[src/rtl/carryskip_adder_pipe.sv]
// carryskip_adder_pipe
//   Parametrised carry-skip adder/subtractor with a 1- or 2-stage pipeline
//   and valid/ready handshakes on both sides.
//
//   Parameters: WIDTH (multiple of 2*BLK), BLK (skip block size), PIPE (1 or 2)
//   Ports:
//     clk, rst_n            clock, async active-low reset
//     in_valid / in_ready   operand handshake (a, b, cin, sub, sat)
//     out_valid / out_ready result handshake (sum, cout, ovf)
//   sub=1 computes a + ~b + 1 (cin ignored); sub=0 computes a + b + cin.
//   cout/ovf always describe the raw (unsaturated) result.
//
//   Optional feature macro: CSA_SATURATE_EN
//     defined   : sat=1 with signed overflow clamps sum to the signed limit
//     undefined : sat is ignored, sum is always the wrapped result
module carryskip_adder_pipe #(
   parameter int WIDTH = 16,
   parameter int BLK   = 4,
   parameter int PIPE  = 2
) (
   input  logic             clk,
   input  logic             rst_n,
   input  logic             in_valid,
   output logic             in_ready,
   input  logic [WIDTH-1:0] a,
   input  logic [WIDTH-1:0] b,
   input  logic             cin,
   input  logic             sub,
   input  logic             sat,
   output logic             out_valid,
   input  logic             out_ready,
   output logic [WIDTH-1:0] sum,
   output logic             cout,
   output logic             ovf
);

   localparam int H  = WIDTH / 2;
   localparam int NB = H / BLK;

   // Carry-skip add of one half-word: ripple inside each block, and a block
   // whose bits all propagate forwards its carry-in directly.
   function automatic logic [H:0] half_add(input logic [H-1:0] x,
                                           input logic [H-1:0] y,
                                           input logic         c);
      logic [H-1:0] s;
      logic         bc;
      logic         rc;
      logic         p;
      s  = '0;
      bc = c;
      for (int k = 0; k < NB; k++) begin
         rc = bc;
         p  = 1'b1;
         for (int i = 0; i < BLK; i++) begin
            s[k*BLK+i] = x[k*BLK+i] ^ y[k*BLK+i] ^ rc;
            rc = (x[k*BLK+i] & y[k*BLK+i]) | (rc & (x[k*BLK+i] ^ y[k*BLK+i]));
            p  = p & (x[k*BLK+i] ^ y[k*BLK+i]);
         end
         bc = p ? bc : rc;
      end
      return {bc, s};
   endfunction

   logic [WIDTH-1:0] beff;
   logic             c0;

   assign beff = sub ? ~b : b;
   assign c0   = sub | cin;

   // Operands of the final (output) register, produced by the selected front end.
   logic             st_valid;
   logic [WIDTH-1:0] st_sum;
   logic             st_cout;
   logic             st_a_msb;
   logic             st_b_msb;
`ifdef CSA_SATURATE_EN
   logic             st_sat;
`else
   logic             sat_unused;
   assign sat_unused = sat;
`endif

   logic out_adv;
   assign out_adv = !out_valid || out_ready;

   generate
      if ((WIDTH % (2*BLK)) != 0) begin : g_bad_width
         $error("WIDTH must be a multiple of 2*BLK");
      end

      if (PIPE == 1) begin : g_p1
         logic [H:0] lo;
         logic [H:0] hi;
         always_comb begin
            lo = half_add(a[H-1:0], beff[H-1:0], c0);
            hi = half_add(a[WIDTH-1:H], beff[WIDTH-1:H], lo[H]);
         end
         assign st_valid = in_valid;
         assign st_sum   = {hi[H-1:0], lo[H-1:0]};
         assign st_cout  = hi[H];
         assign st_a_msb = a[WIDTH-1];
         assign st_b_msb = beff[WIDTH-1];
`ifdef CSA_SATURATE_EN
         assign st_sat   = sat;
`endif
         assign in_ready = out_adv;
      end else if (PIPE == 2) begin : g_p2
         logic         s1_valid;
         logic [H-1:0] s1_lo;
         logic         s1_c;
         logic [H-1:0] s1_a_hi;
         logic [H-1:0] s1_b_hi;
`ifdef CSA_SATURATE_EN
         logic         s1_sat;
`endif
         logic         s1_adv;
         logic [H:0]   lo;
         logic [H:0]   hi;

         assign s1_adv   = !s1_valid || out_adv;
         assign in_ready = s1_adv;

         always_comb begin
            lo = half_add(a[H-1:0], beff[H-1:0], c0);
            hi = half_add(s1_a_hi, s1_b_hi, s1_c);
         end

         always_ff @(posedge clk or negedge rst_n) begin
            if (!rst_n) begin
               s1_valid <= 1'b0;
               s1_lo    <= '0;
               s1_c     <= 1'b0;
               s1_a_hi  <= '0;
               s1_b_hi  <= '0;
`ifdef CSA_SATURATE_EN
               s1_sat   <= 1'b0;
`endif
            end else if (s1_adv) begin
               s1_valid <= in_valid;
               if (in_valid) begin
                  s1_lo   <= lo[H-1:0];
                  s1_c    <= lo[H];
                  s1_a_hi <= a[WIDTH-1:H];
                  s1_b_hi <= beff[WIDTH-1:H];
`ifdef CSA_SATURATE_EN
                  s1_sat  <= sat;
`endif
               end
            end
         end

         assign st_valid = s1_valid;
         assign st_sum   = {hi[H-1:0], s1_lo};
         assign st_cout  = hi[H];
         assign st_a_msb = s1_a_hi[H-1];
         assign st_b_msb = s1_b_hi[H-1];
`ifdef CSA_SATURATE_EN
         assign st_sat   = s1_sat;
`endif
      end else begin : g_bad_pipe
         $error("PIPE must be 1 or 2");
      end
   endgenerate

   logic             st_ovf;
   logic [WIDTH-1:0] res_sum;

   assign st_ovf = (st_a_msb == st_b_msb) && (st_sum[WIDTH-1] != st_a_msb);

`ifdef CSA_SATURATE_EN
   // Positive overflow can only happen with a non-negative a, so a's sign picks the limit.
   assign res_sum = (st_sat && st_ovf) ?
                    (st_a_msb ? {1'b1, {(WIDTH-1){1'b0}}} : {1'b0, {(WIDTH-1){1'b1}}}) :
                    st_sum;
`else
   assign res_sum = st_sum;
`endif

   always_ff @(posedge clk or negedge rst_n) begin
      if (!rst_n) begin
         out_valid <= 1'b0;
         sum       <= '0;
         cout      <= 1'b0;
         ovf       <= 1'b0;
      end else if (out_adv) begin
         out_valid <= st_valid;
         if (st_valid) begin
            sum  <= res_sum;
            cout <= st_cout;
            ovf  <= st_ovf;
         end
      end
   end

endmodule
[config.mk]
export PLATFORM = asap7
export DESIGN_NAME = carryskip_adder_pipe
export DESIGN_NICKNAME = d
export VERILOG_FILES = /design/src/rtl/carryskip_adder_pipe.sv
export SDC_FILE = /design/constraint.sdc
export NUM_CORES = 1
export LEC_CHECK = 0
export ABC_CLOCK_PERIOD_IN_PS = 960
export BUFFER_PORTS_ARGS = -buffer_cell BUFx2_ASAP7_75t_R
export CAP_MARGIN = 20
export CORE_AREA = 1 1 8.9 9.1
export CORNER = TC
export CTS_CLUSTER_SIZE = 30
export DETAILED_ROUTE_END_ITERATION = 8
export DIE_AREA = 0 0 9.9 10.1
export PLACE_DENSITY = 0.94
export SLEW_MARGIN = 20
export SYNTH_ARGS = -nofsm -noshare
export SYNTH_HDL_FRONTEND = slang
export SYNTH_SLANG_ARGS = --single-unit
[constraint.sdc]
# times in ps, capacitances in fF
create_clock -name clk -period 960 [get_ports clk]
set_clock_uncertainty 10 [all_clocks]
set_input_delay 144 -clock clk [delete_from_list [all_inputs] [get_ports clk]]
set_output_delay 144 -clock clk [all_outputs]
set_load 3 [all_outputs]
* Word-level counts from Yosys, hierarchy flattened *
Cells that the tools add are included.

cells by class
  reduce and logical (&&, ||, !) cells = 7
  multiplexer cells = 5
  eq/ne operators = 2
  bitwise operators = 94

operators by type and width
  cell                 count
  AND 1 bit            44
  bitwise XOR 1 bit    32
  OR 1 bit             17
  2-to-1 mux 16 bit    1
  inverter 16 bit      1
  2-to-1 mux 1 bit     4
  AND reduction 2 bit  2
  logical NOT 1 bit    2
  logical OR 1 bit     2
  equality test 1 bit  1
  logical AND 1 bit    1
  != test 1 bit        1

word-level totals
  flip-flop bits (word level) = 45
  output and inout port bits = 20
  input port bits = 39
  word-level logic and storage cells = 117

* Logic depth before layout (Yosys ltp) *
Gate-level depths: netlist of run 1.

  depth after elaboration = 21
  gate-level depth with buffers = 19
  gate-level depth less buffers = 17

* Worst setup path after synthesis of run 1 *
OpenSTA, ideal clock, no wires.

  path kind = input-to-reg
  start point = input sub
  end point = register g_p2.s1_lo[7]
  library setup time = 19.2 ps
  path buffers = 2
  arrival time = 580.2 ps
  cell stages on the path = 18
  required time = 930.8 ps
  setup slack = 350.5 ps
  path through = BUFx3 > BUFx4f > OR2x2 > FAx1 > INVx1 > FAx1 > INVx1 > FAx1 > INVx1 > FAx1 > INVx1 > FAx1 > INVx1 > FAx1 > INVx1 > FAx1 > FAx1 > AO21x1

between the ends
  word-level cells in the longest chain between the ends = 18
  elaborated cells on any way between the ends = 36
  those cells by class = mux: 2; bitwise: 34

ends and longest elaborated chain
  what                   line    source
  from (decl)            28      input logic sub,
  2-to-1 mux 16 bit      67      assign beff = sub ? ~b : b;
  bitwise XOR 1 bit      56, 57
  AND 1 bit              56      rc = (x[k*BLK+i] & y[k*BLK+i]) | (rc & (x[k*BLK+i] ^ y[k*BLK+i]));
  OR 1 bit               56
  AND 1 bit              56
  OR 1 bit               56
  AND 1 bit              56
  OR 1 bit               56
  [... 3 more ...]       --
  AND 1 bit              56
  OR 1 bit               56
  AND 1 bit              56
  OR 1 bit               56
  AND 1 bit              56
  OR 1 bit               56
  bitwise XOR 1 bit (*)  55      s[k*BLK+i] = x[k*BLK+i] ^ y[k*BLK+i] ^ rc;
  named net g_p2.lo[7]   117     logic [H:0] lo;
  to (signal assigned)   141     s1_lo <= lo[H-1:0];
  to (decl)              109     logic [H-1:0] s1_lo;

The timed path passes the listed nets; every way through them passes the cells marked *.
A chain may end at the register's enable or synchronous reset.

* Final worst setup path of run 1 *
Same ends and word-level chain as after synthesis.

==> results of run 1 <==
==> cell usage in the layout (no fill, tap or decap), drive strengths merged <==
master / Yosys / layout
XOR2: 7 / 7
INV: 51 / 53
DFFASRHQN: 45 / 45
TIEHI: 1 / 45
NOR2: 3 / 3
OAI21: 1 / 1
AO21: 11 / 11
OA21: 25 / 25
BUF: 11 / 63
AND2: 16 / 16
OR2: 3 / 3
AND3: 2 / 2
NAND2: 9 / 9
XNOR2: 9 / 9
AOI21: 24 / 24
OR3: 1 / 1
FA: 16 / 16
OA31: 2 / 2
==> cell type report <==
| cell class | count | share of cell area [%] |
|---|---|---|
| inverter | 51 | 5.12 |
| clock inverter | 2 | 0.334 |
| sequential | 45 | 39.1 |
| tap | 58 | 3.88 |
| clock buffer | 6 | 1.30 |
| timing repair buffer | 57 | 9.53 |
| tie | 45 | 4.51 |
| multi-input combinational | 129 | 36.2 |
==> synthesized netlist by cell type, drive strengths merged <==
cell	number	area (um^2)
OA21	25	2.55
INV	51	2.23
NOR2	3	0.262
AND3	2	0.175
OA31	2	0.437
OR3	1	0.102
OR2	3	0.262
AND2	16	1.40
AO21	11	1.01
FA	16	3.27
DFFASRHQN	45	17.1
BUF	11	0.991
OAI21	1	0.117
XOR2	7	1.12
NAND2	9	0.846
TIEHI	1	0.0437
XNOR2	9	1.44
AOI21	24	2.80
==> sequential cells by signal, summed over array words and instances (netlist names) <==
| name | cells |
|---|---|
| sum | 16 |
| g_p2.s1_a_hi | 8 |
| g_p2.s1_b_hi | 8 |
| g_p2.s1_lo | 8 |
| cout | 1 |
| g_p2.s1_c | 1 |
| g_p2.s1_valid | 1 |
| out_valid | 1 |
| ovf | 1 |
==> power by group through the flow <==
| stage | Sequential, mW | Clock, mW | Combinational [mW] |
|---|---|---|---|
| finish | 0.0794 | 0.0282 | 0.0750 |
| global route | 0.0804 | 0.0299 | 0.0791 |
| CTS | 0.0794 | 0.0285 | 0.0756 |
| detailed placement | 0.0814 | 0 | 0.0755 |
| global placement | 0.0807 | 0 | 0.0742 |
| floorplan | 0.0793 | 0 | 0.0598 |
==> worst max-delay path by stage <==
stage	to	slack (ps)	cells past startpoint
3_5_place_dp	g_p2.s1_lo[7]	323	17
4_1_cts	g_p2.s1_lo[7]	383	17
5_1_grt	g_p2.s1_lo[7]	362	17
3_3_place_gp	g_p2.s1_lo[7]	330	17
2_1_floorplan	g_p2.s1_lo[7]	351	18
6_report	g_p2.s1_lo[7]	388	17
==> through the flow <==
step                      hold slack [ps]  setup slack [ps]  utilization [%]
after floorplan                      48.2               351                -
after global placement               50.4               330             70.0
after detailed placement             51.5               323             70.0
after CTS                            42.9               383             71.1
after global routing                 44.5               362             71.1
final                                41.4               388             71.1
==> worst max-delay path, stage by stage <==
cell and delay [ps]:
BUFx2 42, XOR2x2 45, FAx1 21, INVx1 19
FAx1 26, INVx1 19, FAx1 25, INVx1 19
FAx1 25, INVx1 17, FAx1 22, INVx1 19
FAx1 26, INVx1 20, FAx1 37, FAx1 46
AO21x1 22
==> metal layers <==
layer  vias up  GRT usage, %  wire [um]
M7           -             0          0
M6           0             0          0
M5           0          4.10         37
M4          38          2.76         77
M3         170          15.2        276
M2        1195          16.7        183
M1         832             -          -
==> logic make-up after synthesis <==
group / count (synthesis) / synth area share [%]
xor+xnor: 16 / 7.11
other cells: 1 / 0.121
buf+inv: 62 / 8.92
fa+ha+maj: 16 / 9.04
compound gates: 63 / 19.1
simple gates: 34 / 8.44
flops: 45 / 47.2
==> results.yml, run 1 <==
synth:
  yosysWarnings: 1
  netlist_area_um2: 36.1
  yosysSeqAreaShare_pct: 47.2
  syn_inst: 237
  synth_seq_cells: 45
  syn_area_per_cell_um2: 0.152
  yosys.cell_types.count: 23
clock_tree:
  cts_setup_buffers: 0
  cts_resized: 0
  cts_buffers: 5
  cts.clk_slew.worst_paths_ps: 42
  cts_htree_levels: 2
  insertion_delay_ps: 55
  tritoncts: "built"
  clockBufferDepth: 2
  cts_root_buffer: "BUFx2"
  cts_hold_buffers: 0
  cts.sinks: 45
power_and_ir_drop:
  p_int_mw: 0.115
  power_density_nw_per_um2: 4190
  switchingPower_mw: 0.0676
  p_sw_share_pct: 37.0
  clkPwrFrac_pct: 15.5
  cellLeakagePower_nw: 25.9
  combPwrFrac_pct: 41.1
  ir_drop_mv: 0.900
  totalPowerFinal_mw: 0.183
  power_frac_seq_pct: 43.5
timing:
  setup_viol: 0
  rsz0062_at_grt: "false"
  min_period_ps: 572
  drv_slew: 0
  hold_viol_final: 0
  setup_tns_ps: 0
  fmax_mhz: 1750
  worst_pin_slew_ps: 203
  slew_headroom_pct: 36.5
  period_share_pct: 59.5
floorplan:
  die_y_um: 10.1
  initial_utilization_pct: 58.9
  die_x_um: 9.90
  rows: 29
  core_area_um2: 61.3
  ios: 59
  die-area_um2: 100
global_route:
  grt.total_usage_pct: 7.82
  grt.overflow.total: 0
  grt_pass1_vias: 2145
  grt_pass1_wl_um: 988
  grt_max_degree: 46
worst_setup_path:
  endpoint_kind: "flip-flop"
  worstPathArrival_ps: 599
  startpoint: "sub"
  r2r.worst_path.cells: 17
  cp_max_fo: 17
  reg2reg_to: "sum[15]"
  critical_path_class: "in2reg"
  r2r_setup_slack_ps: 485
  worst_setup_path_start_kind: "input pin"
  r2r_start: "g_p2.s1_a_hi[0]"
  worstPathRequired_ps: 988
hold_path:
  min_path_type: "reg2reg"
  worst_hold_path.endpoint: "sum[0]"
  hold_start: "g_p2.s1_lo[0]"
  min_path_cells: 1
job:
  cap_violations: 0
drt:
  dr_total_vias: 2235
  final_antenna_net_count: 0
  drt_iter0_drc: 29
  vias_per_cell: 5.69
  route.detailed.drc: 0
  avgRoutedWirePerCell_um: 1.47
  routed_wl_um: 576
  first_pass_iters: 4
outcome:
  status: "complete, no violations"
place:
  gp_congestion: 0.530
  dp_cells: 385
  place_area_um2: 42.9
  io_buffers: 57
  post-dp-hpwl_um: 472
cells_and_area:
  stdcell_count: 393
  multi_input_area_um2: 15.8
  final_cell_area_um2: 43.6
  seq_area_um2: 17.1
  n_antenna_cell: 0
  finalNetCount: 389
  area_delta_synth_final_pct: 20.7
  fill_cells: 292
  final_layout_size_suffix_gt1_share_pct: 39.4
Note: power is estimated with default switching activity, not from simulation.
==> run 2: changes to the inputs <==
- ABC_CLOCK_PERIOD_IN_PS: 960 -> 475
- CORE_AREA: 1 1 8.9 9.1 -> 1 1 9.6 9.8
- DIE_AREA: 0 0 9.9 10.1 -> 0 0 10.6 10.8
- PLACE_DENSITY: 0.94 -> 0.86
- clock period: 960 -> 475 ps (I/O delays scaled with it)
==> results.yml, run 2 (synthesized netlist as in run 1, its figures left out) <==
drt:
  final_antenna_net_count: 0
  dr_total_vias: 2232
  avgRoutedWirePerCell_um: 1.42
  first_pass_iters: 4
  drt_iter0_drc: 67
  wl_m2_um: 192
  wl_m3_um: 276
  routed_wl_um: 573
  dr_wl_m4_um: 69
  vias_per_cell: 5.54
  route.detailed.drc: 0
global_route:
  grt_pass1_vias: 2279
  grt_max_degree: 46
  top_usage_layer: "M2"
  grt.total_usage_pct: 6.67
  grt.overflow.total: 0
  grt_pass1_wl_um: 971
  grtUsagem4_pct: 2.42
  grtUsagem3_pct: 13.5
  grt_use_m2_pct: 14.2
power_and_ir_drop:
  p_sw_share_pct: 36.7
  switchingPower_mw: 0.135
  clkPwrFrac_pct: 14.9
  power_frac_seq_pct: 43.3
  cellLeakagePower_nw: 26.3
  power_density_nw_per_um2: 8330
  combPwrFrac_pct: 41.8
  ir_drop_mv: 1.85
  p_int_mw: 0.233
timing:
  setup_tns_ps: -0.766
  rsz0062_at_grt: "true"
  setup_viol: 1
  worst_pin_slew_ps: 195
  slew_headroom_pct: 39.1
  drv_slew: 0
  whs_ps: 25.5
  hold_viol_final: 0
  fmax_mhz: 2100
  min_period_ps: 476
  setup_slack_ps: -0.766
  period_share_pct: 100
worst_setup_path:
  r2r_setup_slack_ps: -0.8
  path_cells: "INVx2 -> FAx1 -> INVx1 -> FAx1 -> INVx1 -> FAx1 -> INVx1 -> FAx1 -> INVx1 -> FAx1 -> INVx1 -> FAx1 -> INVx1 -> FAx1 -> INVx1 -> FAx1 -> AOI21x1"
  crit_top_cell: "FAx1"
  slowest_delay_ps: 66
  worst_setup_path_start_kind: "flip-flop"
  slowest_stage: "DFFASRHQNx1"
  endpoint_kind: "flip-flop"
  cp_max_fo: 2
  worstPathArrival_ps: 503
  worstPathRequired_ps: 503
  critical_path_class: "reg2reg"
cells_and_area:
  final_cell_area_um2: 44.1
  area_delta_synth_final_pct: 22.2
  largest_reg_flops: 16
  final_cell_mix: "BUFx2 (63), INVx1 (49), DFFASRHQNx1 (45), TIEHIx1 (45), OA21x2 (25)"
  final_common_cell: "BUFx2"
  finalNetCount: 393
  final_layout_size_suffix_gt1_share_pct: 40.7
  final_core_util_pct: 59.9
  stdcell_count: 403
  top_register: "sum"
  n_antenna_cell: 0
outcome:
  violations: "setup timing"
  status: "finished, violations left"
place:
  io_buffers: 57
  post-dp-hpwl_um: 466
  gp_congestion: 0.536
  dp_cells: 395
  place_area_um2: 43.4
clock_tree:
  cts_buffers: 5
  cts_setup_buffers: 0
  cts_htree_levels: 2
  cts.sinks: 45
  insertion_delay_ps: 55
  cts_root_buffer: "BUFx2"
  tritoncts: "built"
  cts.clk_slew.worst_paths_ps: 37
  clockBufferDepth: 2
  cts_hold_buffers: 0
floorplan:
  die-area_um2: 114
  die_y_um: 10.8
  core_area_um2: 73.7
  die_x_um: 10.6
  initial_utilization_pct: 49.0
  ios: 59
  rows: 32
hold_path:
  min_path_type: "in2reg"
job:
  cap_violations: 0
==> run 2: cell types whose count changed in the layout (fill, tap and decap cells not counted), sizes merged <==
cell  delta
BUF      +5
INV      -1
==> run 2: per-stage QoR <==
step | power [mW] | setup WS, ps
after floorplan | 0.282 | -28.9
after global placement | 0.315 | -27.5
after detailed placement | 0.318 | -36.7
after CTS | 0.369 | -2.39
after global routing | 0.381 | -25.9
final | 0.368 | -0.766
==> run 2: power groups by stage <==
stage / Combinational, mW / Clock (mW) / Sequential [mW]
2_1_floorplan: 0.122 / 0 / 0.160
3_3_place_gp: 0.152 / 0 / 0.162
3_5_place_dp: 0.155 / 0 / 0.163
4_1_cts: 0.155 / 0.0552 / 0.159
5_1_grt: 0.162 / 0.0581 / 0.161
6_report: 0.154 / 0.0548 / 0.159
==> run 2: layer usage <==
| layer | part of all wire (%) | vias to the layer above |
|---|---|---|
| M1 | - | 841 |
| M2 | 34 | 1181 |
| M3 | 48 | 164 |
| M4 | 12 | 46 |
| M5 | 5.9 | 0 |
| M6 | 0 | 0 |
| M7 | 0 | - |
==> run 2: path summary, 6_finish.rpt <==
path	start	end	cells past startpoint
min in group asynchronous	rst_n	g_p2.s1_b_hi[1]	1
hold reg to reg	g_p2.s1_lo[0]	sum[0]	1
max in group asynchronous	rst_n	g_p2.s1_lo[0]	1
setup / recovery	g_p2.s1_a_hi[0]	sum[15]	17
hold / removal	in_valid	g_p2.s1_valid	2
setup reg to reg	g_p2.s1_a_hi[0]	sum[15]	17
==> run 2: final cells by class <==
type | count | area, um^2
clock buffers | 7 | 0.612
clock inverters | 1 | 0.0729
fillers | 407 | 29.6
inverters | 51 | 2.26
multi-input cells | 129 | 15.8
flip-flops and latches | 45 | 17.1
well taps | 64 | 1.87
tie cells | 45 | 1.97
repair buffers | 61 | 4.51
==> run 2: critical path: cells and delay by family, from the launching register on <==
family,cells,cell delay [ps]
AO/OA/AOI/OAI,1,16
buffers and inverters,8,142
flip-flops,1,66
adder cells (fa/ha/maj),8,224
==> run 2: what timing repair did <==
action                     4_1_cts  5_1_grt
gates resized for setup          2        0
setup endpoints to repair        1        1
gates cloned                     0        0
==> run 3: changes to the inputs <==
- SKIP_CTS_REPAIR_TIMING: not set -> 1
- SKIP_LAST_GASP: not set -> 1
==> results.yml, run 3 (synthesized netlist as in run 1, its figures left out) <==
cells_and_area:
  top_register: "sum"
  multi_input_area_um2: 15.8
  fill_cells: 409
  final_cell_mix: "BUFx2 (63), INVx1 (51), DFFASRHQNx1 (45), TIEHIx1 (45), OA21x2 (25)"
  final_layout_size_suffix_gt1_share_pct: 40.1
  area_delta_synth_final_pct: 22.1
  finalNetCount: 393
  n_antenna_cell: 0
  stdcell_count: 403
  final_core_util_pct: 59.8
  final_common_cell: "BUFx2"
  seq_area_um2: 17.1
  largest_reg_flops: 16
timing:
  slew_headroom_pct: 39.1
  hold_viol_final: 0
  min_period_ps: 478
  fmax_mhz: 2090
  drv_slew: 0
  period_share_pct: 101
  worst_pin_slew_ps: 195
  setup_slack_ps: -3.24
  setup_viol: 1
  rsz0062_at_grt: "true"
global_route:
  grt.overflow.total: 0
  grt_pass1_wl_um: 971
  grt_max_degree: 46
  grt_pass1_vias: 2279
  grt.total_usage_pct: 6.67
worst_setup_path:
  cp_max_fo: 2
  critical_path_class: "reg2reg"
  worst_setup_path_start_kind: "flip-flop"
  slowest_delay_ps: 62
  startpoint: "g_p2.s1_a_hi[0]"
  worstPathRequired_ps: 503
  path_cells: "INVx1 -> FAx1 -> INVx1 -> FAx1 -> INVx1 -> FAx1 -> INVx1 -> FAx1 -> INVx1 -> FAx1 -> INVx1 -> FAx1 -> INVx1 -> FAx1 -> INVx1 -> FAx1 -> AOI21x1"
  worstPathArrival_ps: 506
  slowest_stage: "DFFASRHQNx1"
  endpoint_kind: "flip-flop"
  r2r_start: "g_p2.s1_a_hi[0]"
power_and_ir_drop:
  ir_drop_mv: 1.85
  clkPwrFrac_pct: 14.9
  combPwrFrac_pct: 41.8
  switchingPower_mw: 0.135
  p_sw_share_pct: 36.7
  totalPowerFinal_mw: 0.367
  power_frac_seq_pct: 43.3
  p_int_mw: 0.233
  cellLeakagePower_nw: 26.3
  power_density_nw_per_um2: 8330
place:
  gp_congestion: 0.536
  post-dp-hpwl_um: 466
  io_buffers: 57
  dp_cells: 395
hold_path:
  hold_start: "in_valid"
  min_path_type: "in2reg"
drt:
  first_pass_iters: 4
  drt_iter0_drc: 67
  routed_wl_um: 573
  vias_per_cell: 5.54
  dr_wl_m4_um: 69
  dr_total_vias: 2232
  wl_m2_um: 192
  final_antenna_net_count: 0
  avgRoutedWirePerCell_um: 1.42
  highest_layer: "M5"
  wl_m3_um: 276
  route.detailed.drc: 0
outcome:
  violations: "setup timing"
  status: "finished, violations left"
floorplan:
  initial_utilization_pct: 49.0
  die_x_um: 10.6
  rows: 32
  die_y_um: 10.8
  die-area_um2: 114
  core_area_um2: 73.7
  ios: 59
clock_tree:
  clockBufferDepth: 2
  cts_root_buffer: "BUFx2"
  cts_htree_levels: 2
  cts.sinks: 45
  cts.clk_slew.worst_paths_ps: 37
  cts_buffers: 5
  tritoncts: "built"
  insertion_delay_ps: 55
job:
  cap_violations: 0
[run 3: cell types whose count changed in the layout (fill, tap and decap cells not counted)]
cell   delta
INVx2     -2
INVx1     +2
[run 3: path summary, 6_finish.rpt]
kind / slack (ps) / to / cells after the start
min reg2reg: 41 / sum[0] / 1
max: -3 / sum[15] / 17
min in group asynchronous: 35 / g_p2.s1_b_hi[1] / 1
min: 25 / g_p2.s1_valid / 2
max reg2reg: -3 / sum[15] / 17
max in group asynchronous: 374 / g_p2.s1_lo[0] / 1
[run 3: stage by stage]
step | setup TNS [ps] | hold WS [ps] | cell area [um^2] | worst slack [ps]
2_1_floorplan | -72.9 | 40.1 | 38.4 | -28.9
5_1_grt | -29.0 | 22.2 | 44.1 | -29.0
6_report | -3.24 | 25.4 | 44.1 | -3.24
3_3_place_gp | -70.4 | 50.6 | 43.4 | -27.5
3_5_place_dp | -93.6 | 51.4 | 43.4 | -36.7
4_1_cts | -5.12 | 24.6 | 44.1 | -5.12
[run 3: layout make-up]
type / instances / share of cell area, %
Clock inverter: 1 / 0.165
Tap cell: 64 / 4.23
Inverter: 51 / 5.06
Multi-Input combinational cell: 129 / 35.8
Sequential cell: 45 / 38.7
Clock buffer: 7 / 1.39
Tie cell: 45 / 4.46
Timing Repair Buffer: 61 / 10.2
[run 3: per-layer routing]
metal / vias to the layer above / track usage (%)
M1: 841 / -
M2: 1181 / 14.2
M3: 164 / 13.5
M4: 46 / 2.42
M5: 0 / 2.76
M6: 0 / 0
M7: - / 0
[run 3: power by group through the flow]
| stage | registers [mW] | clock network (mW) | logic [mW] |
|---|---|---|---|
| finish | 0.159 | 0.0548 | 0.154 |
| CTS | 0.159 | 0.0552 | 0.155 |
| global placement | 0.162 | 0 | 0.152 |
| floorplan | 0.160 | 0 | 0.122 |
| detailed placement | 0.163 | 0 | 0.155 |
| global route | 0.161 | 0.0581 | 0.162 |
[run 3: worst max-delay path, delay by kind of cell (launching register included)]
family	cells	cell delay (ps)
buffers and inverters	8	146
DFF	1	62
AOI/OAI and AO/OA	1	16
adders and majority gates	8	226
